[src/rtl/microwave_sequencer.sv]
// Microwave oven control sequencer: BCD cook-time entry, start/stop/clear,
// door interlock, 1 Hz countdown prescaler and registered magnetron enable.
module microwave_sequencer #(
    parameter int TICKS_PER_SEC = 100
) (
    input  logic       clock,
    input  logic       reset,
    input  logic [9:0] keypad,
    input  logic       startn,
    input  logic       stopn,
    input  logic       clearn,
    input  logic       door_closed,
    output logic [3:0] mins,
    output logic [3:0] sec_tens,
    output logic [3:0] sec_ones,
    output logic       mag_on,
    output logic       done
);
    localparam int PW = (TICKS_PER_SEC > 1) ? $clog2(TICKS_PER_SEC) : 1;
    localparam logic [PW-1:0] PRESC_LAST = PW'(TICKS_PER_SEC - 1);

    typedef enum logic [1:0] {S_IDLE, S_COOK, S_PAUSE} state_t;

    state_t        state_q, state_d;
    logic [3:0]    mins_q, mins_d, tens_q, tens_d, ones_q, ones_d;
    logic [PW-1:0] presc_q, presc_d;
    logic          mag_q, mag_d, done_q, done_d;
    logic          start_prev_q, stop_prev_q, clear_prev_q, key_prev_q;

    logic       key_any, key_onehot, key_ev, start_ev, stop_ev, clear_ev;
    logic       cook, tick, time_nz;
    logic [3:0] key_digit, dec_mins, dec_tens, dec_ones;
    logic       dec_zero;

    assign key_any    = |keypad;
    assign key_onehot = key_any && ((keypad & (keypad - 10'd1)) == 10'd0);
    assign key_ev     = key_any && !key_prev_q;
    assign start_ev   = !startn && start_prev_q;
    assign stop_ev    = !stopn && stop_prev_q;
    assign clear_ev   = !clearn && clear_prev_q;

    assign cook    = (state_q == S_COOK);
    assign tick    = cook && (presc_q == PRESC_LAST);
    assign time_nz = (mins_q != 4'd0) || (tens_q != 4'd0) || (ones_q != 4'd0);

    always_comb begin
        key_digit = 4'd0;
        for (int i = 0; i < 10; i++) begin
            if (keypad[i]) key_digit = 4'(i);
        end
    end

    // Borrow chain for one second; digits need not be normalised (e.g. 1:79).
    always_comb begin
        dec_mins = mins_q;
        dec_tens = tens_q;
        dec_ones = ones_q;
        if (ones_q != 4'd0) begin
            dec_ones = ones_q - 4'd1;
        end else if (tens_q != 4'd0) begin
            dec_ones = 4'd9;
            dec_tens = tens_q - 4'd1;
        end else begin
            dec_ones = 4'd9;
            dec_tens = 4'd5;
            dec_mins = mins_q - 4'd1;
        end
    end
    assign dec_zero = (dec_mins == 4'd0) && (dec_tens == 4'd0) && (dec_ones == 4'd0);

    always_comb begin
        state_d = state_q;
        mins_d  = mins_q;
        tens_d  = tens_q;
        ones_d  = ones_q;
        presc_d = presc_q;
        done_d  = done_q;
        if (key_ev || start_ev || stop_ev || clear_ev || !door_closed) done_d = 1'b0;

        if (clear_ev) begin
            state_d = S_IDLE;
            mins_d  = 4'd0;
            tens_d  = 4'd0;
            ones_d  = 4'd0;
            presc_d = '0;
        end else if (cook && (!door_closed || stop_ev)) begin
            // Pause wins over a coincident tick, but that second is still consumed.
            state_d = S_PAUSE;
            presc_d = '0;
            if (tick) begin
                mins_d = dec_mins;
                tens_d = dec_tens;
                ones_d = dec_ones;
            end
        end else if (start_ev && !cook && door_closed && time_nz) begin
            state_d = S_COOK;
            presc_d = '0;
        end else if (key_ev && key_onehot && state_q == S_IDLE) begin
            mins_d = tens_q;
            tens_d = ones_q;
            ones_d = key_digit;
        end else if (cook) begin
            if (tick) begin
                presc_d = '0;
                mins_d  = dec_mins;
                tens_d  = dec_tens;
                ones_d  = dec_ones;
                if (dec_zero) begin
                    state_d = S_IDLE;
                    done_d  = 1'b1;
                end
            end else begin
                presc_d = presc_q + PW'(1);
            end
        end else begin
            presc_d = '0;
        end

        mag_d = (state_d == S_COOK) && door_closed;
    end

    always_ff @(posedge clock) begin
        if (reset) begin
            state_q      <= S_IDLE;
            mins_q       <= 4'd0;
            tens_q       <= 4'd0;
            ones_q       <= 4'd0;
            presc_q      <= '0;
            mag_q        <= 1'b0;
            done_q       <= 1'b0;
            start_prev_q <= 1'b1;
            stop_prev_q  <= 1'b1;
            clear_prev_q <= 1'b1;
            key_prev_q   <= 1'b0;
        end else begin
            state_q      <= state_d;
            mins_q       <= mins_d;
            tens_q       <= tens_d;
            ones_q       <= ones_d;
            presc_q      <= presc_d;
            mag_q        <= mag_d;
            done_q       <= done_d;
            start_prev_q <= startn;
            stop_prev_q  <= stopn;
            clear_prev_q <= clearn;
            key_prev_q   <= key_any;
        end
    end

    assign mins     = mins_q;
    assign sec_tens = tens_q;
    assign sec_ones = ones_q;
    assign mag_on   = mag_q;
    assign done     = done_q;
endmodule

[config.mk]
export PLATFORM = ihp-sg13g2
export DESIGN_NAME = microwave_sequencer
export DESIGN_NICKNAME = d
export VERILOG_FILES = /design/src/rtl/microwave_sequencer.sv
export SDC_FILE = /design/constraint.sdc
export NUM_CORES = 1
export LEC_CHECK = 0
export BUFFER_PORTS_ARGS = -buffer_cell sg13g2_buf_2
export CAP_MARGIN = 40
export CORE_MARGIN = 20
export CORE_UTILIZATION = 52
export CTS_CLUSTER_DIAMETER = 60
export DETAILED_ROUTE_END_ITERATION = 10
export PLACE_DENSITY = 0.86
export SYNTH_ARGS = -nofsm -noshare
export SYNTH_HDL_FRONTEND = slang
export SYNTH_SLANG_ARGS = --single-unit
[constraint.sdc]
create_clock -name clock -period 1.5 [get_ports clock]
set_input_delay 0 -clock clock [delete_from_list [all_inputs] [get_ports clock]]
set_output_delay 0 -clock clock [all_outputs]
set_load 0.03 [all_outputs]
==> summary.md <==
| Metric | Value |
|---|---|
| Result of the run | `complete, no violations` |
| Most used standard cell by instance count after synthesis | `a21oi_1` |
| Overflow left after global routing | `0` |
| Final Hold Vio Count | `0` |
| Leakage | `129 nW` |
| Layout cell share with drive strength beyond 1 | `17.6%` |
| WL/cell | `22.0 microns` |
| CTS Buf Count | `5` |
| Net count of the finished layout | `339` |
| Sequential share of the synthesized area | `40.8%` |
| CP Class | `register to register` |
| Critical Path Source Type | `register` |
| Iter 0 DRT Violations | `131` |
| Count of endpoints failing setup in the final report | `0` |
| Dominant combinational cell family by area after synthesis | `simple AND/OR/NAND/NOR gates` |
| Number of placement rows | `20` |
| Post-route standard cell area excluding fillers | `4130 sq um` |
| Peak supply drop | `3580 uV` |
| Relative area change from synthesis to final layout | `27.2%` |
| Synthesis-stage register bit count | `27` |
| Number of well taps | `0` |
| Part of the cycle the worst path needs | `97.2%` |
| Biggest area consumer among synthesized cells | `dfrbpq_1` |
| Detailed-route DRC error count | `0` |
| Fraction of the mapped netlist area in compound gates | `22.1%` |
| Count of final max-slew check failures | `0` |
| Antenna violations before repair | `0` |
| Clk slew on worst S/H paths | `50 ps` |
| Clk Tree Root Cell | `buf_4` |
| Clk buf depth | `2` |
| Later-pin clock latency in the skew report | `200 ps` |
| RD Place Congestion | `0.458` |
| Normalized max-slew margin | `89.2%` |
| Number of global-route vias before repair | `1,924` |
| Post-detailed-placement cell area | `3820 sq um` |
| Mux contribution to synthesized area | `0%` |
| Biggest area contributors in the synthesized netlist | `dfrbpq_1, a21oi_1, a21o_1` |
| DR vias | `2,002` |
| Worst-path cell chain | `nor4_2 > nand4_1 > a221oi_1 > a21oi_2 > buf_2 > a21o_1 > a21oi_1` |
| CTS H-Tree Depth | `2` |
| Synthesized cell area | `3250 sq um` |
| Core region area | `5950 sq um` |
| Filler Cell Count | `311` |
| Starting utilization of the core area | `54.5%` |
| Global routing usage summed across all routing layers | `7.10%` |
| Avg Synthesized Cell Area | `14.4 sq um` |
| Maximum clock skew at final layout | `3.22 ps` |
| Transition time at the pin with the least slew margin | `271 ps` |
| Half-perimeter wire length of the detailed placement result | `5.41 mm` |
| Arrival time at the worst endpoint | `1530 ps` |
| Total die area | `14,200 sq um` |
| Path category of the worst min-delay check | `input port to register` |
| Count of pins on the block boundary | `30` |
| Top post-synthesis cells by count | `a21oi_1, dfrbpq_1, nand3_1, nor2_1, o21ai_1` |
| Router iterations before antenna repair | `4` |
| Count of cell types in the netlist | `31` |
| Global-route wire length before repair | `11.5 mm` |
| Final wirelength | `7.13 mm` |
| Setup repair after global routing missed its margin | `true` |
| Via/cell ratio | `6.18` |
| Pin count of the biggest net entering global routing | `9` |
| Xor and xnor area share after synthesis | `1.79%` |
| Y dimension of the die | `119 microns` |
| Maximum fanout along the worst path | `7` |
| Count of clock tree sinks | `27` |
| Number of max-fanout violations in the final report | `0` |
| CP max stage cell | `a221oi_1` |
| Largest incremental delay on the critical path | `270 ps` |
| IO buf count | `29` |
| Synth warn | `1` |
| Chip Width | `119 microns` |
| Final critical-path required period | `1460 ps` |
| Fraction of the mapped netlist area in simple logic gates | `30.4%` |
| Number of cells produced by synthesis | `226` |
| Max Fclk | `0.686 GHz` |
| Final-layout setup total negative slack | `0 ps` |
| Final antenna-violating net count | `0` |
| Final antenna diode count | `0` |
| Yosys top cell area share | `40.8%` |
| Pwr Density | `327 nW/um^2` |
| Top FF cell, synth | `dfrbpq_1` |
| Clock tree from TritonCTS | `done` |
| Crit. End Element | `register` |
| Required time of the critical path | `1570 ps` |
| Reported max-cap violation count | `0` |
## critical path: cells and delay by family, from the launching register on
kind                   cells  cell delay (ps)
flip-flops                 1              200
buffers and inverters      1              130
AO/OA/AOI/OAI              4              630
AND/OR/NAND/NOR            2              370
## where the power goes
part	switching (W)	internal (W)
Clock	0.000157	0.000140
Combinational	0.0000505	0.0000330
Sequential	0.00000134	0.000968
## cell type report
| cell class | count | area, sq um | area share [%] |
|---|---|---|---|
| multi-input combinational | 175 | 1790 | 43.5 |
| sequential | 27 | 1330 | 32.3 |
| timing repair buffer | 74 | 642 | 15.6 |
| tie | 27 | 196 | 4.75 |
| clock buffer | 7 | 87.1 | 2.11 |
| inverter | 13 | 70.8 | 1.71 |
| clock inverter | 1 | 5.44 | 0.132 |
## timing repair
item,4_1_cts,5_1_grt
gates cloned,0,0
pin swaps,2,11
setup buffers,5,9
endpoints found under the setup margin,5,19
hold endpoints to repair,4,0
hold buffers,4,0
gates resized for setup,0,15
## state kept, by name, summed over array words and instances (netlist names)
register / cells
clear_prev_q: 1
state_q: 2
sec_tens: 4
mins: 4
stop_prev_q: 1
sec_ones: 4
mag_on: 1
done: 1
key_prev_q: 1
presc_q: 7
start_prev_q: 1
## per-stage QoR
| step | util, % | total power, W | instances | setup slack, ps | hold slack [ps] |
|---|---|---|---|---|---|
| floorplan | - | 0.00102 | 252 | 24.3 | 52.7 |
| global placement | 64.1 | 0.00105 | 298 | 35.9 | 146 |
| detailed placement | 64.1 | 0.00105 | 298 | -18.7 | 149 |
| CTS | 67.4 | 0.00135 | 315 | 2.20 | 35.3 |
| global route | 69.4 | 0.00139 | 324 | -37.3 | 66.3 |
| finish | 69.4 | 0.00135 | 324 | 41.3 | 41.3 |
## metal layers
| metal | up-vias | global-route usage, % | wire length (microns) |
|---|---|---|---|
| Metal1 | 1015 | - | - |
| Metal2 | 878 | 20.0 | 3880 |
| Metal3 | 109 | 9.78 | 2770 |
| Metal4 | 0 | 0 | 484 |
| Metal5 | - | 0 | 0 |
## cell usage in the layout (no fill, tap or decap), drive strengths merged, types with 6 or more instances in the layout
cell type / n
nor4: 6
a21o: 13
or2: 8
dfrbpq: 27
nand4: 10
a21oi: 31
nand2: 12
o21ai: 15
nand3: 16
nand2b: 7
a221oi: 6
tiehi: 27
buf: 77
inv: 14
nor2: 16
nor3: 12
## kinds of logic after synthesis
group                     count (synthesis)
and+or+nand+nor                         102
AOI/OAI and AO/OA                        69
DFF                                      27
buffers and inverters                    23
xor gates and xnor gates                  4
other                                     1
## final timing paths
kind	startpoint	end	slack (ps)	depth (start not counted)
max	sec_tens[1]$_SDFFE_PP0P_	sec_ones[1]$_SDFFE_PP0P_	40	7
min	door_closed	state_q[1]$_SDFF_PP0_	40	4
max reg2reg	sec_tens[1]$_SDFFE_PP0P_	sec_ones[1]$_SDFFE_PP0P_	40	7
min reg2reg	presc_q[6]$_SDFFE_PP0N_	presc_q[6]$_SDFFE_PP0N_	340	1
Note: power is estimated with default switching activity, not from simulation.
